**src/rtl/jf_pkg.sv**
```systemverilog
// Shared definitions for the jump-and-fight character logic: motion FSM states,
// screen/sprite geometry and contact-vector bit positions.
package jf_pkg;

  typedef enum logic [2:0] {
    IDLE,
    PLAN,
    H_CHK,
    H_WAIT,
    V_CHK,
    V_WAIT
  } motion_state_t;

  typedef enum logic [1:0] {
    DIR_NONE,
    DIR_RIGHT,
    DIR_LEFT
  } h_dir_t;

  localparam int BLUE_W   = 23;
  localparam int BLUE_H   = 45;
  localparam int SCREEN_W = 640;
  localparam int SCREEN_H = 480;

  localparam int COL_DOWN  = 0;
  localparam int COL_UP    = 1;
  localparam int COL_RIGHT = 2;
  localparam int COL_LEFT  = 3;

  // Magnitude of a signed 5-bit velocity; -16 maps to 16.
  function automatic logic [4:0] vy_mag(input logic signed [4:0] v);
    logic [4:0] mag_s;
    if (v[4]) begin
      mag_s = 5'(-v);
    end else begin
      mag_s = 5'(v);
    end
    return mag_s;
  endfunction

endpackage

```
**src/rtl/blue_motion.sv**
```systemverilog
// Per-frame motion controller for the blue character: moves one pixel per step
// and waits for the registered contact vector to catch up before the next step.
module blue_motion
  import jf_pkg::*;
#(
  parameter logic [9:0] X_INIT  = 10'd40,
  parameter logic [8:0] Y_INIT  = 9'd390,
  parameter logic [9:0] X_MAX   = 10'd617,
  parameter logic [8:0] Y_MAX   = 9'd435,
  parameter int         H_SPEED = 2,
  parameter int         JUMP_V  = 8,
  parameter int         V_MAX   = 8,
  parameter int         SETTLE  = 2
) (
  input  logic       clk,
  input  logic       rst,
  input  logic       frame_tick,
  input  logic       key_left,
  input  logic       key_right,
  input  logic       key_jump,
  input  logic [3:0] is_collision,
  output logic [9:0] x_blue,
  output logic [8:0] y_blue,
  output logic       on_ground,
  output logic       facing_left,
  output logic       busy
);

  localparam logic [3:0]        H_STEPS     = 4'(H_SPEED);
  localparam logic signed [4:0] VY_JUMP     = 5'(-JUMP_V);
  localparam logic signed [4:0] VY_MAX      = 5'(V_MAX);
  localparam logic [3:0]        SETTLE_LAST = 4'(SETTLE - 1);

  motion_state_t     state_r;
  h_dir_t            dir_r;
  logic [3:0]        h_cnt_r;
  logic [4:0]        v_cnt_r;
  logic [3:0]        settle_r;
  logic signed [4:0] vy_r;

  h_dir_t            dir_s;
  logic signed [4:0] vy_plan_s;
  logic              h_blocked_s;
  logic              v_blocked_s;

  // Decode keys into a direction and compute the velocity latched in PLAN.
  always_comb begin
    dir_s     = DIR_NONE;
    vy_plan_s = vy_r;
    if (key_right && !key_left) begin
      dir_s = DIR_RIGHT;
    end else if (key_left && !key_right) begin
      dir_s = DIR_LEFT;
    end else begin
      dir_s = DIR_NONE;
    end
    if (is_collision[COL_DOWN] && key_jump) begin
      vy_plan_s = VY_JUMP;
    end else if (is_collision[COL_DOWN]) begin
      vy_plan_s = 5'sd0;
    end else if (vy_r >= VY_MAX) begin
      vy_plan_s = VY_MAX;
    end else begin
      vy_plan_s = vy_r + 5'sd1;
    end
  end

  // Blocking conditions for the pending horizontal and vertical pixel step.
  always_comb begin
    h_blocked_s = 1'b1;
    v_blocked_s = 1'b1;
    case (dir_r)
      DIR_RIGHT: h_blocked_s = is_collision[COL_RIGHT] || (x_blue == X_MAX);
      DIR_LEFT:  h_blocked_s = is_collision[COL_LEFT] || (x_blue == 10'd0);
      default:   h_blocked_s = 1'b1;
    endcase
    if (vy_r[4]) begin
      v_blocked_s = is_collision[COL_UP] || (y_blue == 9'd0);
    end else begin
      v_blocked_s = is_collision[COL_DOWN] || (y_blue == Y_MAX);
    end
  end

  // Motion burst FSM with all outputs registered.
  always_ff @(posedge clk or posedge rst) begin
    if (rst) begin
      state_r     <= IDLE;
      dir_r       <= DIR_NONE;
      h_cnt_r     <= 4'd0;
      v_cnt_r     <= 5'd0;
      settle_r    <= 4'd0;
      vy_r        <= 5'sd0;
      x_blue      <= X_INIT;
      y_blue      <= Y_INIT;
      on_ground   <= 1'b0;
      facing_left <= 1'b0;
      busy        <= 1'b0;
    end else begin
      case (state_r)
        IDLE: begin
          if (frame_tick) begin
            state_r <= PLAN;
            busy    <= 1'b1;
          end else begin
            busy    <= 1'b0;
          end
        end
        PLAN: begin
          dir_r <= dir_s;
          if (dir_s != DIR_NONE) begin
            facing_left <= (dir_s == DIR_LEFT);
            h_cnt_r     <= H_STEPS;
          end else begin
            h_cnt_r     <= 4'd0;
          end
          vy_r    <= vy_plan_s;
          v_cnt_r <= vy_mag(vy_plan_s);
          state_r <= H_CHK;
        end
        H_CHK: begin
          if (h_cnt_r == 4'd0) begin
            state_r <= V_CHK;
          end else if (h_blocked_s) begin
            h_cnt_r <= 4'd0;
            state_r <= V_CHK;
          end else begin
            x_blue   <= (dir_r == DIR_LEFT) ? x_blue - 10'd1 : x_blue + 10'd1;
            h_cnt_r  <= h_cnt_r - 4'd1;
            settle_r <= SETTLE_LAST;
            state_r  <= H_WAIT;
          end
        end
        H_WAIT: begin
          if (settle_r == 4'd0) begin
            state_r  <= H_CHK;
          end else begin
            settle_r <= settle_r - 4'd1;
          end
        end
        V_CHK: begin
          if (v_cnt_r == 5'd0) begin
            state_r <= IDLE;
            busy    <= 1'b0;
          end else if (v_blocked_s) begin
            // Only a downward stop means we landed; a ceiling hit leaves on_ground alone.
            if (!vy_r[4]) begin
              on_ground <= 1'b1;
            end else begin
              on_ground <= on_ground;
            end
            vy_r    <= 5'sd0;
            state_r <= IDLE;
            busy    <= 1'b0;
          end else begin
            y_blue    <= vy_r[4] ? y_blue - 9'd1 : y_blue + 9'd1;
            v_cnt_r   <= v_cnt_r - 5'd1;
            on_ground <= 1'b0;
            settle_r  <= SETTLE_LAST;
            state_r   <= V_WAIT;
          end
        end
        V_WAIT: begin
          if (settle_r == 4'd0) begin
            state_r  <= V_CHK;
          end else begin
            settle_r <= settle_r - 4'd1;
          end
        end
        default: begin
          state_r <= IDLE;
          busy    <= 1'b0;
        end
      endcase
    end
  end

endmodule

```
**config.mk**
```make
export PLATFORM = ihp-sg13g2
export DESIGN_NAME = blue_motion
export DESIGN_NICKNAME = d
export VERILOG_FILES = /design/src/rtl/jf_pkg.sv /design/src/rtl/blue_motion.sv
export SDC_FILE = /design/constraint.sdc
export NUM_CORES = 1
export LEC_CHECK = 0
export BUFFER_PORTS_ARGS = -buffer_cell sg13g2_buf_2
export CORE_MARGIN = 25
export CORE_UTILIZATION = 43
export CTS_CLUSTER_SIZE = 5
export DETAILED_ROUTE_END_ITERATION = 6
export HOLD_SLACK_MARGIN = 0.15
export PLACE_DENSITY_LB_ADDON = 0.08
export SLEW_MARGIN = 30
export SYNTH_ARGS = -nofsm -noshare
export SYNTH_HDL_FRONTEND = slang
export SYNTH_SLANG_ARGS = --single-unit
```
**constraint.sdc**
```tcl
create_clock -name clk -period 1.5 [get_ports clk]
set_input_delay 0.15 -clock clk [delete_from_list [all_inputs] [get_ports clk]]
set_output_delay 0.15 -clock clk [all_outputs]
set_load 0.01 [all_outputs]
```
**ihp-sg13g2_excerpts/config.mk**
```make
# From ihp-sg13g2/config.mk (excerpt)
# The design's config.mk overrides what is set with ?=.
export DONT_USE_CELLS += \
sg13g2_lgcp_1 \
sg13g2_sighold \
sg13g2_slgcp_1 \
sg13g2_dfrbp_2
export MIN_ROUTING_LAYER    ?= Metal2
export MAX_ROUTING_LAYER    ?= Metal5
```
**ihp-sg13g2_excerpts/tech.lef**
```lef
# From ihp-sg13g2/lef/sg13g2_tech.lef (excerpt)
LAYER Metal2
  TYPE ROUTING ;
  DIRECTION VERTICAL ;
  PITCH 0.48 ;
  WIDTH 0.20 ;
END Metal2
LAYER Metal3
  TYPE ROUTING ;
  DIRECTION HORIZONTAL ;
  PITCH 0.42 ;
  WIDTH 0.20 ;
END Metal3
LAYER Metal4
  TYPE ROUTING ;
  DIRECTION VERTICAL ;
  PITCH 0.48 ;
  WIDTH 0.20 ;
END Metal4
LAYER Metal5
  TYPE ROUTING ;
  DIRECTION HORIZONTAL ;
  PITCH 0.42 ;
  WIDTH 0.20 ;
END Metal5
# From ihp-sg13g2/lef/sg13g2_stdcell.lef (excerpt)
SITE CoreSite
  CLASS CORE ;
  SIZE 0.48 BY 3.78 ;
END CoreSite
```
**ihp-sg13g2_excerpts/setRC.tcl**
```tcl
# From ihp-sg13g2/setRC.tcl (excerpt)
# Resistance in kohm and capacitance in pF, per um of wire. Final timing uses extracted values instead.
set_layer_rc -layer Metal2 -resistance 2.53519E-03 -capacitance 1.69121E-04
set_layer_rc -layer Metal3 -resistance 1.54329E-03 -capacitance 1.82832E-04
set_layer_rc -layer Metal4 -resistance 6.31424E-04 -capacitance 1.66454E-04
set_layer_rc -layer Metal5 -resistance 6.84051E-04 -capacitance 8.57431E-05
set_wire_rc -signal -resistance 2.07259E-03 -capacitance 1.73072E-04
set_wire_rc -clock -resistance 2.48603E-03 -capacitance 1.44812E-04
```
**ihp-sg13g2_excerpts/cells.lib**
```liberty
/* Parts of the Liberty data used for synthesis and timing (excerpt, values as in the source). It
   holds, for a selection of cell families, the type with the most instances after synthesis (run
   1). Some cells of the worst setup path after synthesis (run 1) are included. Delay tables are
   given for some arcs of that path. The other tables are samples, cut to their first index points.
   Other cells, attributes and tables are omitted. */
/* ihp-sg13g2/lib/sg13g2_stdcell_typ_1p20V_25C.lib */
library (sg13g2_stdcell_typ_1p20V_25C) {
  delay_model : table_lookup;
  capacitive_load_unit (1,pf);
  leakage_power_unit : "1pW";
  time_unit : "1ns";
  voltage_unit : "1V";
  nom_temperature : 25;
  nom_voltage : 1.2;
  operating_conditions (sg13g2_stdcell_typ_1p20V_25C) {
    process : 1;
    temperature : 25;
    voltage : 1.2;
  }
  lu_table_template (TIMING_DELAY_7x7ds1) {
    variable_1 : input_net_transition;
    variable_2 : total_output_net_capacitance;
  }
  power_lut_template (passive_POWER_7x1ds1) {
    variable_1 : input_transition_time;
  }
  cell (sg13g2_and2_1) {
    area : 9.072;
    pin (X) {
      direction : "output";
      function : "(A*B)";
      timing () {
        related_pin : "A";
        timing_sense : positive_unate;
        timing_type : combinational;
        cell_fall (TIMING_DELAY_7x7ds1) {
          index_1 ("0.0186, 0.0966, 0.174, 0.3294, 0.6408, 1.263, 2.5074");
          index_2 ("0.001, 0.0234, 0.039, 0.0648, 0.108, 0.18, 0.3");
          values ( \
            "0.0563805, 0.112298, 0.147222, 0.204624, 0.300712, 0.460432, 0.726591", \
            "0.0899375, 0.147249, 0.182314, 0.239771, 0.335786, 0.49548, 0.761665", \
            "0.110853, 0.169767, 0.205039, 0.262522, 0.358589, 0.518246, 0.784509", \
            "0.140165, 0.202738, 0.237988, 0.295713, 0.391837, 0.551474, 0.817923", \
            "0.17905, 0.249424, 0.284744, 0.342241, 0.438109, 0.597907, 0.863936", \
            "0.227488, 0.309959, 0.347951, 0.405457, 0.50094, 0.660734, 0.925887", \
            "0.285461, 0.388652, 0.430163, 0.490395, 0.588358, 0.747735, 1.01289" \
          );
        }
      }
    }
    pin (A) {
      direction : "input";
      capacitance : 0.00254256;
      rise_capacitance : 0.00254437;
      fall_capacitance : 0.00254074;
    }
    pin (B) {
      direction : "input";
      capacitance : 0.00253612;
      rise_capacitance : 0.0025895;
      fall_capacitance : 0.00248274;
    }
  }
  cell (sg13g2_buf_4) {
    area : 14.5152;
    pin (X) {
      direction : "output";
      function : "A";
      timing () {
        related_pin : "A";
        timing_sense : positive_unate;
        timing_type : combinational;
        cell_rise (TIMING_DELAY_7x7ds1) {
          index_1 ("0.0186, 0.0966, 0.174, 0.3294, 0.6408, 1.263, 2.5074");
          index_2 ("0.001, 0.0936, 0.156, 0.2592, 0.432, 0.72, 1.2");
          values ( \
            "0.0708627, 0.146472, 0.190494, 0.262318, 0.382614, 0.582578, 0.915767", \
            "0.112562, 0.189354, 0.233147, 0.305124, 0.425221, 0.625319, 0.958699", \
            "0.142069, 0.221334, 0.264958, 0.336668, 0.456993, 0.657009, 0.989728", \
            "0.186016, 0.270647, 0.313167, 0.384914, 0.504516, 0.704125, 1.03711", \
            "0.250398, 0.343617, 0.387176, 0.458528, 0.576566, 0.774763, 1.10751", \
            "0.343592, 0.452729, 0.497676, 0.567669, 0.685707, 0.882699, 1.21466", \
            "0.476174, 0.609273, 0.659483, 0.731131, 0.84833, 1.04444, 1.3752" \
          );
        }
      }
    }
    pin (A) {
      direction : "input";
      capacitance : 0.00370215;
      rise_capacitance : 0.0038592;
      fall_capacitance : 0.00354511;
    }
  }
  cell (sg13g2_dfrbpq_1) {
    area : 48.9888;
    cell_leakage_power : 510.516;
    pin (Q) {
      direction : "output";
      function : "IQ";
    }
    pin (CLK) {
      direction : "input";
      capacitance : 0.00276968;
      rise_capacitance : 0.00296935;
      fall_capacitance : 0.00253673;
      internal_power () {
        rise_power (passive_POWER_7x1ds1) {
          index_1 ("0.0186, 0.0966, 0.174");
          values ( \
            "0.0110468, 0.0106605, 0.0106869" \
          );
        }
      }
    }
    pin (D) {
      direction : "input";
      capacitance : 0.00141962;
      rise_capacitance : 0.00140953;
      fall_capacitance : 0.00142972;
    }
    pin (RESET_B) {
      direction : "input";
      capacitance : 0.00508666;
      rise_capacitance : 0.00509659;
      fall_capacitance : 0.00507838;
    }
    ff (IQ,IQN) {
      clear : "RESET_B'";
      clocked_on : "CLK";
      next_state : "D";
    }
  }
  cell (sg13g2_inv_1) {
    area : 5.4432;
    cell_leakage_power : 63.0032;
    pin (Y) {
      direction : "output";
      function : "!(A)";
    }
    pin (A) {
      direction : "input";
      capacitance : 0.00286745;
      rise_capacitance : 0.0029192;
      fall_capacitance : 0.00281571;
    }
  }
  cell (sg13g2_nor2_1) {
    area : 7.2576;
    cell_leakage_power : 82.9235;
    pin (Y) {
      direction : "output";
      function : "!(A+B)";
    }
    pin (A) {
      direction : "input";
      capacitance : 0.00304068;
      rise_capacitance : 0.00301218;
      fall_capacitance : 0.00306918;
    }
    pin (B) {
      direction : "input";
      capacitance : 0.00291906;
      rise_capacitance : 0.00299277;
      fall_capacitance : 0.00284534;
    }
  }
  cell (sg13g2_o21ai_1) {
    area : 9.072;
    cell_leakage_power : 126.64;
    pin (Y) {
      direction : "output";
      function : "!((A1+A2)*B1)";
    }
    pin (A1) {
      direction : "input";
      capacitance : 0.00337155;
      rise_capacitance : 0.00346418;
      fall_capacitance : 0.00327892;
    }
    pin (A2) {
      direction : "input";
      capacitance : 0.0033406;
      rise_capacitance : 0.00352754;
      fall_capacitance : 0.00315366;
    }
    pin (B1) {
      direction : "input";
      capacitance : 0.00320963;
      rise_capacitance : 0.00329962;
      fall_capacitance : 0.00311964;
    }
  }
  cell (sg13g2_xnor2_1) {
    area : 14.5152;
    cell_leakage_power : 194.767;
    pin (Y) {
      direction : "output";
      function : "!(A^B)";
    }
    pin (A) {
      direction : "input";
      capacitance : 0.00562179;
      rise_capacitance : 0.00565498;
      fall_capacitance : 0.0055886;
    }
    pin (B) {
      direction : "input";
      capacitance : 0.00508831;
      rise_capacitance : 0.00510961;
      fall_capacitance : 0.00506701;
    }
  }
}
```
# Use of the excerpt's cells after synthesis (run 1)
synth_cells_by_type:
  columns: ["lib_cell", "count", "total_area_um2"]
  rows:
  - ["dfrbpq_1", 45, 2204.5]
  - ["o21ai_1", 28, 254.0]
  - ["inv_1", 25, 136.1]
  - ["nor2_1", 24, 174.2]
  - ["xnor2_1", 21, 304.8]
  - ["and2_1", 8, 72.6]
  - ["buf_4", 2, 29.0]
  - ["other types (28)", 175, 1928.3]
  - ["all cells", 328, 5103.5]

# Worst setup path after synthesis (run 1), arc by arc
# No wires, ideal clock.
synth_launch:
  path_type: "register to register"
  launch_clk_at_ns: 0.0000
synth_path_arcs:
  columns: ["lib_cell", "arc", "edges", "input_slew_ns", "load_cap_pF", "cell_delay_ns", "t_out_ns"]
  rows:
  - ["dfrbpq_1", "CLK -> Q", "rise -> fall", 0.0000, 0.0293, 0.2132, 0.2132]
  - ["or2_1", "B -> X", "fall -> fall", 0.0962, 0.0102, 0.1449, 0.3581]
  - ["or4_2", "B -> X", "fall -> fall", 0.0499, 0.0082, 0.2538, 0.6119]
  - ["and2_1", "A -> X", "fall -> fall", 0.0607, 0.0063, 0.0879, 0.6998]
  - ["o21ai_1", "A1 -> Y", "fall -> rise", 0.0314, 0.0039, 0.0916, 0.7914]
  - ["buf_4", "A -> X", "rise -> rise", 0.0838, 0.0351, 0.1339, 0.9254]
  - ["buf_16", "A -> X", "rise -> rise", 0.0535, 0.0332, 0.0793, 1.0046]
  - ["nand2_2", "B -> Y", "rise -> fall", 0.0238, 0.0060, 0.0460, 1.0506]
  - ["a221oi_1", "B2 -> Y", "fall -> rise", 0.0350, 0.0014, 0.1171, 1.1677]
synth_path_end:
  arrival_time_ns: 1.1677
  required_ns: 1.3620
  setup_slack_ns: 0.1942

==> results of run 1 <==
report_power, final:
group	internal [mW]	switching (mW)
clock network	0.227	0.278
registers	2.10	0.227
logic	0.699	0.794
cell families after synthesis:
family	count (synthesis)
AND/OR/NAND/NOR	135
AO/OA/AOI/OAI	80
flip-flops	45
buffers and inverters	36
XOR/XNOR	24
multiplexers	8
routing by layer:
layer	wire, µm	part of all wire (%)	up-vias	track usage [%]
Metal1	-	-	1330	-
Metal2	5220	55	1111	13.3
Metal3	4130	44	19	8.31
Metal4	77	0.82	0	0
Metal5	0	0	-	0
stage by stage:
stage | hold WS, ns | worst slack (ns) | utilization [%] | cells | total power, mW
final | 0.204 | 0.124 | 49.8 | 404 | 4.33
after global routing | 0.200 | 0.00329 | 49.8 | 404 | 4.64
after CTS | 0.195 | 0.0693 | 49.4 | 400 | 4.35
after detailed placement | 0.265 | 0.0818 | 47.7 | 385 | 3.83
after global placement | 0.261 | 0.107 | 47.7 | 385 | 3.83
after floorplan | 0.232 | 0.194 | - | 328 | 3.42
state kept, by name, indices dropped and copies added (netlist names):
name	count
busy	1
dir_r	2
facing_left	1
h_cnt_r	4
on_ground	1
settle_r	4
state_r	3
v_cnt_r	5
vy_r	5
x_blue	10
y_blue	9
final timing paths:
kind	end	slack [ns]	start	depth (start not counted)
worst max-delay path	x_blue[1]	0.12	state_r[0]	7
worst min-delay path	vy_r[4]	0.20	key_jump	4
worst max register to register	x_blue[1]	0.12	state_r[0]	7
worst min register to register	settle_r[3]	0.28	settle_r[3]	2
max in group asynchronous	v_cnt_r[0]	0.87	rst	4
min in group asynchronous	h_cnt_r[2]	0.25	rst	2
cell usage after synthesis (3+ instances only):
library cell and number:
a21o_1 17, a21oi_1 17, a221oi_1 6, a22oi_1 11, and2_1 8, buf_1 5, buf_8 3, dfrbpq_1 45
inv_1 25, mux2_1 8, nand2_1 19, nand2b_1 14, nand3_1 7, nand3b_1 6, nand4_1 3, nor2_1 24
nor2b_1 14, nor3_1 16, nor4_1 7, o21ai_1 28, or2_1 4, xnor2_1 21, xor2_1 3
worst max-delay path, cell delays in order (launching register included):
cell and delay [ns]:
dfrbpq_1 0.22, or2_1 0.18, or2_2 0.16, or3_2 0.22
a21oi_2 0.17, buf_1 0.15, nand2_1 0.08, xnor2_1 0.09
repair_timing:
action | in CTS | in global routing
setup buffers | 0 | 4
hold buffers | 3 | 0
setup endpoints to repair | 0 | 12
hold endpoints to repair | 5 | 0
resized for setup | 0 | 3
layout make-up:
| type | instances | area [µm²] | share of cell area [%] |
|---|---|---|---|
| multi-input combinational | 247 | 2600 | 45.4 |
| sequential | 45 | 2200 | 38.5 |
| timing repair buffer | 75 | 639 | 11.2 |
| inverter | 25 | 136 | 2.38 |
| clock buffer | 9 | 131 | 2.28 |
| clock inverter | 3 | 16.3 | 0.285 |
placed cells by master, fill, tap and decap left out, drive strengths merged, types with 11 or more instances in the layout:
cell | Yosys | layout
buf | 11 | 81
dfrbpq | 45 | 45
inv | 25 | 28
o21ai | 28 | 28
nor2 | 24 | 24
xnor2 | 21 | 21
nand2 | 21 | 21
a21oi | 18 | 18
a21o | 17 | 17
nor3 | 16 | 16
nand2b | 16 | 16
nor2b | 14 | 14
a22oi | 11 | 11
==> run_results.csv, run 1 <==
group,metric,value,unit
outcome,status,"finished clean",
critical_path,path_class,"reg -> reg",
cells_and_area,syn2layout_area_growth,12.1,%
clock_tree,htree_num_levels,3,
yosys,ys.warnings.count,1,
floorplanning,die_w,159,µm
min_path,min_path_type,"in -> reg",
yosys,synth-seq-cells,45,
sta,period_needed,1.38,ns
sta,finalCritPeriodShare,91.8,%
sta,relSlewSlack,85.3,%
placed_design,place_area,5480,µm²
placed_design,place_congestion,0.470,
critical_path,cp.required,1.61,ns
placed_design,place_hpwl,7350,µm
yosys,synthSimpleGateAreaFrac,24.4,%
drt,antenna_left,0,
clock_tree,cts.root.buffer_cell,"buf_4",
power,peakVddDrop,8.70,mV
critical_path,start_kind,"flip-flop",
power,p_leak,381,nW
clock_tree,clk_pin_slew,0.05,ns
critical_path,cp.arrival,1.48,ns
drt,viasPerCell,6.09,
floorplanning,initial_core_util,44.5,%
clock_tree,cts_sinks,45,
sta,tightest_slew,0.367,ns
yosys,ys_top_cells_by_area,"dfrbpq_1 (43%), xnor2_1 (6.0%), o21ai_1 (5.0%)",
grt,grt_pass1_wl,15500,µm
yosys,ys_types,35,
drt,via_count,2460,
clock_tree,cts_tree,"done",
yosys,synth_compound_area_share,16.6,%
floorplanning,io_pins,32,
yosys,muxShareOfSynthArea,2.84,%
drt,wl,9420,µm
grt,grt_pass1_vias,2551,
critical_path,endpoint_kind,"flip-flop",
cells_and_area,num-fill-cells,698,
placed_design,place.port_buffers,31,
drt,drc,0,
floorplanning,die_h,159,µm
yosys,synth_nets,338,
sta,finalSetupViolations,0,
yosys,yosysSeqAreaShare,43.2,%
critical_path,path_max_fanout,8,
grt,grt_max_degree,9,
grt,grt.overflow.total,0,
clock_tree,clk-insertion-delay-late,0.23,ns
clock_tree,cts_made_buffers,9,
yosys,synthCells,328,
cells_and_area,nets,413,
cells_and_area,drive_gt1_share,13.9,%
yosys,ys.flop_type,"dfrbpq_1",
yosys,avgSynthCellArea,15.6,µm²
grt,antenna_found_initial,0,
drt,first_pass_iters,4,
yosys,yosys.area.top_type,"dfrbpq_1",
power,p_per_area,756,nW/µm²
sta,tns,0,ns
sta,drv_fanout,0,
floorplanning,nWellTaps,0,
floorplanning,row_count,28,
grt,grt_usage,5.27,%
yosys,synth_xor_area_share,6.83,%
sta,hold_viol,0,
sta,drv_slew,0,
cells_and_area,n_antenna_cell,0,
yosys,netlist_area,5100,µm²
floorplanning,coreArea,11500,µm²
sta,rsz0062_at_grt,"no",
drt,drtIter0Drc,183,
clock_tree,clk_path_buf_depth,2,
yosys,synth_comb_area_leader,"simple AND/OR/NAND/NOR gates",
drt,wl_per_cell,23.3,µm
sta,clock_skew,0.00671,ns
floorplanning,dieArea,25300,µm²
yosys,synth_top_area_share,43.2,%
run,maxCapViolations,0,
cells_and_area,design_area,5720,µm²
sta,fmax,727,MHz
(Power assumes the default switching activity.)
==> inputs of run 2 (changes only) <==
Settings changed: ABC_CLOCK_PERIOD_IN_PS set to 1500, CELL_PAD_IN_SITES_DETAIL_PLACEMENT set to 1, CELL_PAD_IN_SITES_GLOBAL_PLACEMENT set to 1, CORE_MARGIN 25 to not set.
==> run 2 against run 1 <==
Worst hold slack improved by 0.014 ns. Global-route usage increased by 2.0 points. Sequential cell count unchanged. Critical path type unchanged. Largest power group unchanged. Wire length is 9.6% higher. Combinational power up 5%. Register-to-register slack barely moved. Utilization increased by 0.43 points. Largest cell class unchanged. Sequential power barely moved. Design area up 0.86%. First-iteration DRC count shrank 9.3%. Non-clock buffer count is the same.
==> run_results.csv, run 2 (synthesis results as in run 1) <==
group,metric,value,unit
outcome,status,"finished clean",
power,p_per_area,764,nW/µm²
sta,finalCritPeriodShare,92.5,%
power,p_leak,347,nW
critical_path,path_class,"reg -> reg",
floorplanning,nWellTaps,0,
grt,grt_pass1_vias,2648,
clock_tree,clk-insertion-delay-late,0.23,ns
cells_and_area,layout_common_cells,"dfrbpq_1 (43), buf_2 (37), buf_1 (32)",
power,total_power,4.41,mW
grt,grt_pass1_wl,16900,µm
floorplanning,initial_core_util,44.5,%
sta,tns,0,ns
critical_path,endpoint_kind,"flip-flop",
placed_design,dp_cells,383,
floorplanning,die_h,144,µm
cells_and_area,syn2layout_area_growth,13.1,%
critical_path,path_max_fanout,8,
cells_and_area,largest_register_ff_count,10,
critical_path,start_kind,"flip-flop",
clock_tree,clk_pin_slew,0.05,ns
sta,hold_viol,0,
clock_tree,clk_path_buf_depth,2,
grt,grt_usage,7.31,%
grt,grt_max_degree,9,
cells_and_area,final_common_cell,"dfrbpq_1",
sta,drv_fanout,0,
drt,via_count,2475,
run,maxCapViolations,0,
cells_and_area,reg.largest.list,"x_blue: 10 flops, y_blue: 9 flops",
drt,drtIter0Drc,166,
sta,finalSetupViolations,0,
drt,first_pass_iters,4,
placed_design,place_hpwl,7960,µm
clock_tree,cts.root.buffer_cell,"buf_4",
cells_and_area,nets,413,
sta,hold_ws,0.218,ns
placed_design,place_congestion,0.467,
grt,grt.overflow.total,0,
sta,drv_slew,0,
critical_path,cp.arrival,1.50,ns
floorplanning,dieArea,20700,µm²
cells_and_area,num-fill-cells,798,
clock_tree,cts_made_buffers,9,
sta,period_needed,1.39,ns
cells_and_area,drive_gt1_share,16.1,%
drt,drc,0,
drt,wl,10300,µm
clock_tree,cts_tree,"done",
floorplanning,row_count,28,
sta,fmax,721,MHz
placed_design,place.port_buffers,31,
cells_and_area,final_cells,404,
sta,relSlewSlack,87.8,%
cells_and_area,utilization,50.3,%
cells_and_area,n_antenna_cell,0,
sta,tightest_slew,0.307,ns
power,peakVddDrop,15.1,mV
critical_path,cp.required,1.61,ns
clock_tree,cts_sinks,45,
floorplanning,io_pins,32,
min_path,min_path_type,"in -> reg",
clock_tree,htree_num_levels,3,
floorplanning,coreArea,11500,µm²
floorplanning,die_w,144,µm
drt,viasPerCell,6.13,
critical_path,regToRegSetupSlack,0.11,ns
sta,clock_skew,0.00438,ns
grt,antenna_found_initial,0,
cells_and_area,largest_register,"x_blue",
drt,wl_per_cell,25.6,µm
drt,antenna_left,0,
run 2: power breakdown:
group          internal, mW  switching, mW  total (mW)
sequential             2.11          0.233        2.34
combinational         0.730          0.830        1.56
clock                 0.227          0.281       0.508
total                  3.06           1.34        4.41
run 2: cell type report:
| type | count | area, µm² | share of cell area [%] |
|---|---|---|---|
| sequential | 45 | 2210 | 38.3 |
| timing repair buffer | 75 | 662 | 11.5 |
| clock inverter | 3 | 16.3 | 0.283 |
| inverter | 25 | 136 | 2.36 |
| multi-input combinational | 247 | 2620 | 45.4 |
| clock buffer | 9 | 131 | 2.26 |
run 2: repair_timing:
action | in CTS | in global routing
hold endpoints to repair | 4 | 0
setup buffers | 0 | 5
endpoints found under the setup margin | 0 | 16
resized for setup | 0 | 10
hold buffers | 4 | 0
run 2: path summary, 6_finish.rpt:
check                                  from     endpoint  cells past startpoint
min in group asynchronous               rst     dir_r[1]                      2
max in group asynchronous               rst    y_blue[3]                      4
worst max-delay path              y_blue[4]   state_r[0]                      7
worst min-delay path               key_jump      vy_r[4]                      4
worst max register to register    y_blue[4]   state_r[0]                      7
worst min register to register  settle_r[3]  settle_r[3]                      2
run 2: through the flow:
step | setup WS, ns | cell area (µm²)
after global routing | -0.00548 | 5770
after floorplan | 0.194 | 5100
final | 0.112 | 5770
after global placement | 0.117 | 5480
after CTS | 0.0461 | 5690
after detailed placement | 0.0793 | 5480
run 2: layer usage:
metal	GRT usage, %	vias to the layer above	wire [µm]
Metal1	-	1329	-
Metal2	19.8	1128	5980
Metal5	0	-	0
Metal4	0.113	0	149
Metal3	10.4	18	4200
run 2: critical path, cell delays in order, from the launching register on:
cell,delay [ns]
dfrbpq_2,0.21
or2_1,0.13
or4_2,0.26
and2_1,0.10
o21ai_1,0.15
buf_4,0.17
nand3b_1,0.12
mux2_1,0.14
==> inputs of run 3 (changes only) <==
Settings changed: CORE_UTILIZATION 43 to 47, PLACE_DENSITY set to 0.9, PLACE_DENSITY_LB_ADDON 0.08 to not set.
==> run 3 against run 2 <==
Register-to-register slack got worse by 0.03 ns. Non-clock buffer count down 7. Final cell count fell by 1.7%. Largest cell class unchanged. Critical path depth unchanged. Wire length rose by 1.5%. Largest power group unchanged. Die area down 6.5%. Clock-buffer cell count did not move. Clock skew is 0.00067 ns higher. Highest routed layer unchanged. Design area fell by 0.94%.
==> run_results.csv, run 3 (synthesis results as in run 1) <==
group,metric,value,unit
grt,grt_use_metal2,20.1,%
clock_tree,cts_made_buffers,9,
grt,grt_util_metal3,10.5,%
cells_and_area,regArea,2210,µm²
critical_path,slowest_delay,0.27,ns
sta,hold_viol,0,
cells_and_area,largest_register,"x_blue",
sta,period_needed,1.42,ns
critical_path,regToRegSetupSlack,0.08,ns
critical_path,timing.rr.end,"v_cnt_r[3]",
critical_path,crit_path_top_delay_cell,"or4_2",
cells_and_area,utilization,54.0,%
cells_and_area,drive_gt1_share,15.1,%
grt,grt_max_degree,9,
drt,wl_per_cell,26.4,µm
sta,relSlewSlack,87.2,%
clock_tree,cts_sinks,45,
cells_and_area,reg.largest.list,"x_blue: 10 flops, y_blue: 9 flops",
cells_and_area,largest_register_ff_count,10,
floorplanning,die_w,139,µm
grt,grt_pass1_vias,2625,
critical_path,r2r_start,"y_blue[4]",
power,p_int,3.03,mW
sta,clock_skew,0.00505,ns
clock_tree,cts_tree,"done",
critical_path,path_max_fanout,8,
critical_path,startpoint,"y_blue[4]",
power,switching_share,31.1,%
floorplanning,dieArea,19400,µm²
grt,grt_pass1_wl,16500,µm
cells_and_area,layout_common_cells,"dfrbpq_1 (42), buf_2 (35), inv_1 (28), o21ai_1 (28), buf_1 (28)",
sta,tns,0,ns
placed_design,place_congestion,0.467,
floorplanning,row_count,27,
critical_path,endpoint_kind,"flip-flop",
cells_and_area,syn2layout_area_growth,12.0,%
critical_path,cp.depth,7,
drt,first_pass_iters,4,
grt,antenna_found_initial,0,
grt,grtUsagemetal4,0.217,%
drt,antenna_left,0,
floorplanning,die_h,139,µm
drt,wl,10500,µm
critical_path,critical_path.top_delay_family,"simple AND/OR/NAND/NOR gates",
run,maxCapViolations,0,
power,switchingPower,1.37,mW
cells_and_area,design_area,5720,µm²
placed_design,place_hpwl,8090,µm
power,p_leak,294,nW
sta,tightest_slew,0.320,ns
critical_path,reg2reg_depth,7,
cells_and_area,final_common_cell,"dfrbpq_1",
power,clockPowerShare,11.5,%
critical_path,cp.arrival,1.54,ns
grt,grt_usage,7.39,%
floorplanning,nWellTaps,0,
sta,finalCritPeriodShare,94.4,%
critical_path,path_buf_inv,1,
critical_path,path_class,"reg -> reg",
cells_and_area,num-fill-cells,724,
placed_design,place_area,5460,µm²
min_path,min_path_type,"in -> async",
sta,fmax,706,MHz
power,p_per_area,768,nW/µm²
power,comb_power_share,34.9,%
drt,drc,0,
clock_tree,cts.root.buffer_cell,"buf_4",
critical_path,crit_chain,"or2_1, or4_2, and2_1, o21ai_1, buf_2, a221oi_1, a21o_1",
placed_design,place.port_buffers,31,
clock_tree,clk-insertion-delay-late,0.23,ns
outcome,status,"finished clean",
floorplanning,coreArea,10600,µm²
cells_and_area,multiInputGateArea,2610,µm²
cells_and_area,n_antenna_cell,0,
sta,drv_fanout,0,
floorplanning,initial_core_util,48.2,%
clock_tree,clk_path_buf_depth,2,
sta,finalSetupViolations,0,
power,peakVddDrop,8.03,mV
cells_and_area,nets,406,
drt,drtIter0Drc,156,
critical_path,start_kind,"flip-flop",
critical_path,crit_end,"v_cnt_r[3]",
drt,viasPerCell,6.48,
clock_tree,htree_num_levels,3,
floorplanning,io_pins,32,
critical_path,cp.required,1.62,ns
grt,gr-max-usage-layer,"Metal2",
clock_tree,clk_pin_slew,0.05,ns
power,seq_power_share,53.5,%
grt,grt.overflow.total,0,
drt,via_count,2573,
sta,drv_slew,0,
## run 3: how the worst min path moves through the flow
stage	startpoint	to
2_1_floorplan	key_right	facing_left
3_3_place_gp	settle_r[3]	settle_r[3]
3_5_place_dp	v_cnt_r[4]	v_cnt_r[4]
4_1_cts	rst	y_blue[1]
5_1_grt	rst	y_blue[4]
6_report	rst	y_blue[4]
## run 3: layout make-up
class | instances | area share, %
flip-flops and latches | 45 | 38.7
inverters | 25 | 2.38
clock inverters | 3 | 0.286
multi-input cells | 247 | 45.6
clock buffers | 9 | 2.28
repair buffers | 68 | 10.8
## run 3: power by group through the flow
stage | Clock (mW) | Sequential (mW) | Combinational (mW)
final | 0.507 | 2.35 | 1.53
after global routing | 0.577 | 2.39 | 1.69
after CTS | 0.524 | 2.35 | 1.51
after detailed placement | 0 | 2.37 | 1.50
after global placement | 0 | 2.34 | 1.43
after floorplan | 0 | 2.33 | 1.10
## run 3: what timing repair did
action,CTS,global route
hold buffers,3,0
gates resized for setup,0,8
endpoints found under the setup margin,0,13
hold endpoints to repair,4,0
setup buffers,0,4
## run 3: layer usage
metal / part of all wire (%) / wire length [µm]
Metal2: 57 / 5970
Metal5: 0 / 0
Metal4: 2.9 / 303
Metal3: 40 / 4210
## run 3: through the flow
stage | cells | power (mW) | hold slack (ns) | setup WS [ns]
final | 397 | 4.39 | 0.196 | 0.0835
after global placement | 378 | 3.78 | 0.265 | 0.137
after floorplan | 328 | 3.42 | 0.232 | 0.194
after detailed placement | 378 | 3.87 | 0.279 | 0.0235
after CTS | 393 | 4.38 | 0.198 | 0.0242
after global routing | 397 | 4.65 | 0.190 | -0.0216
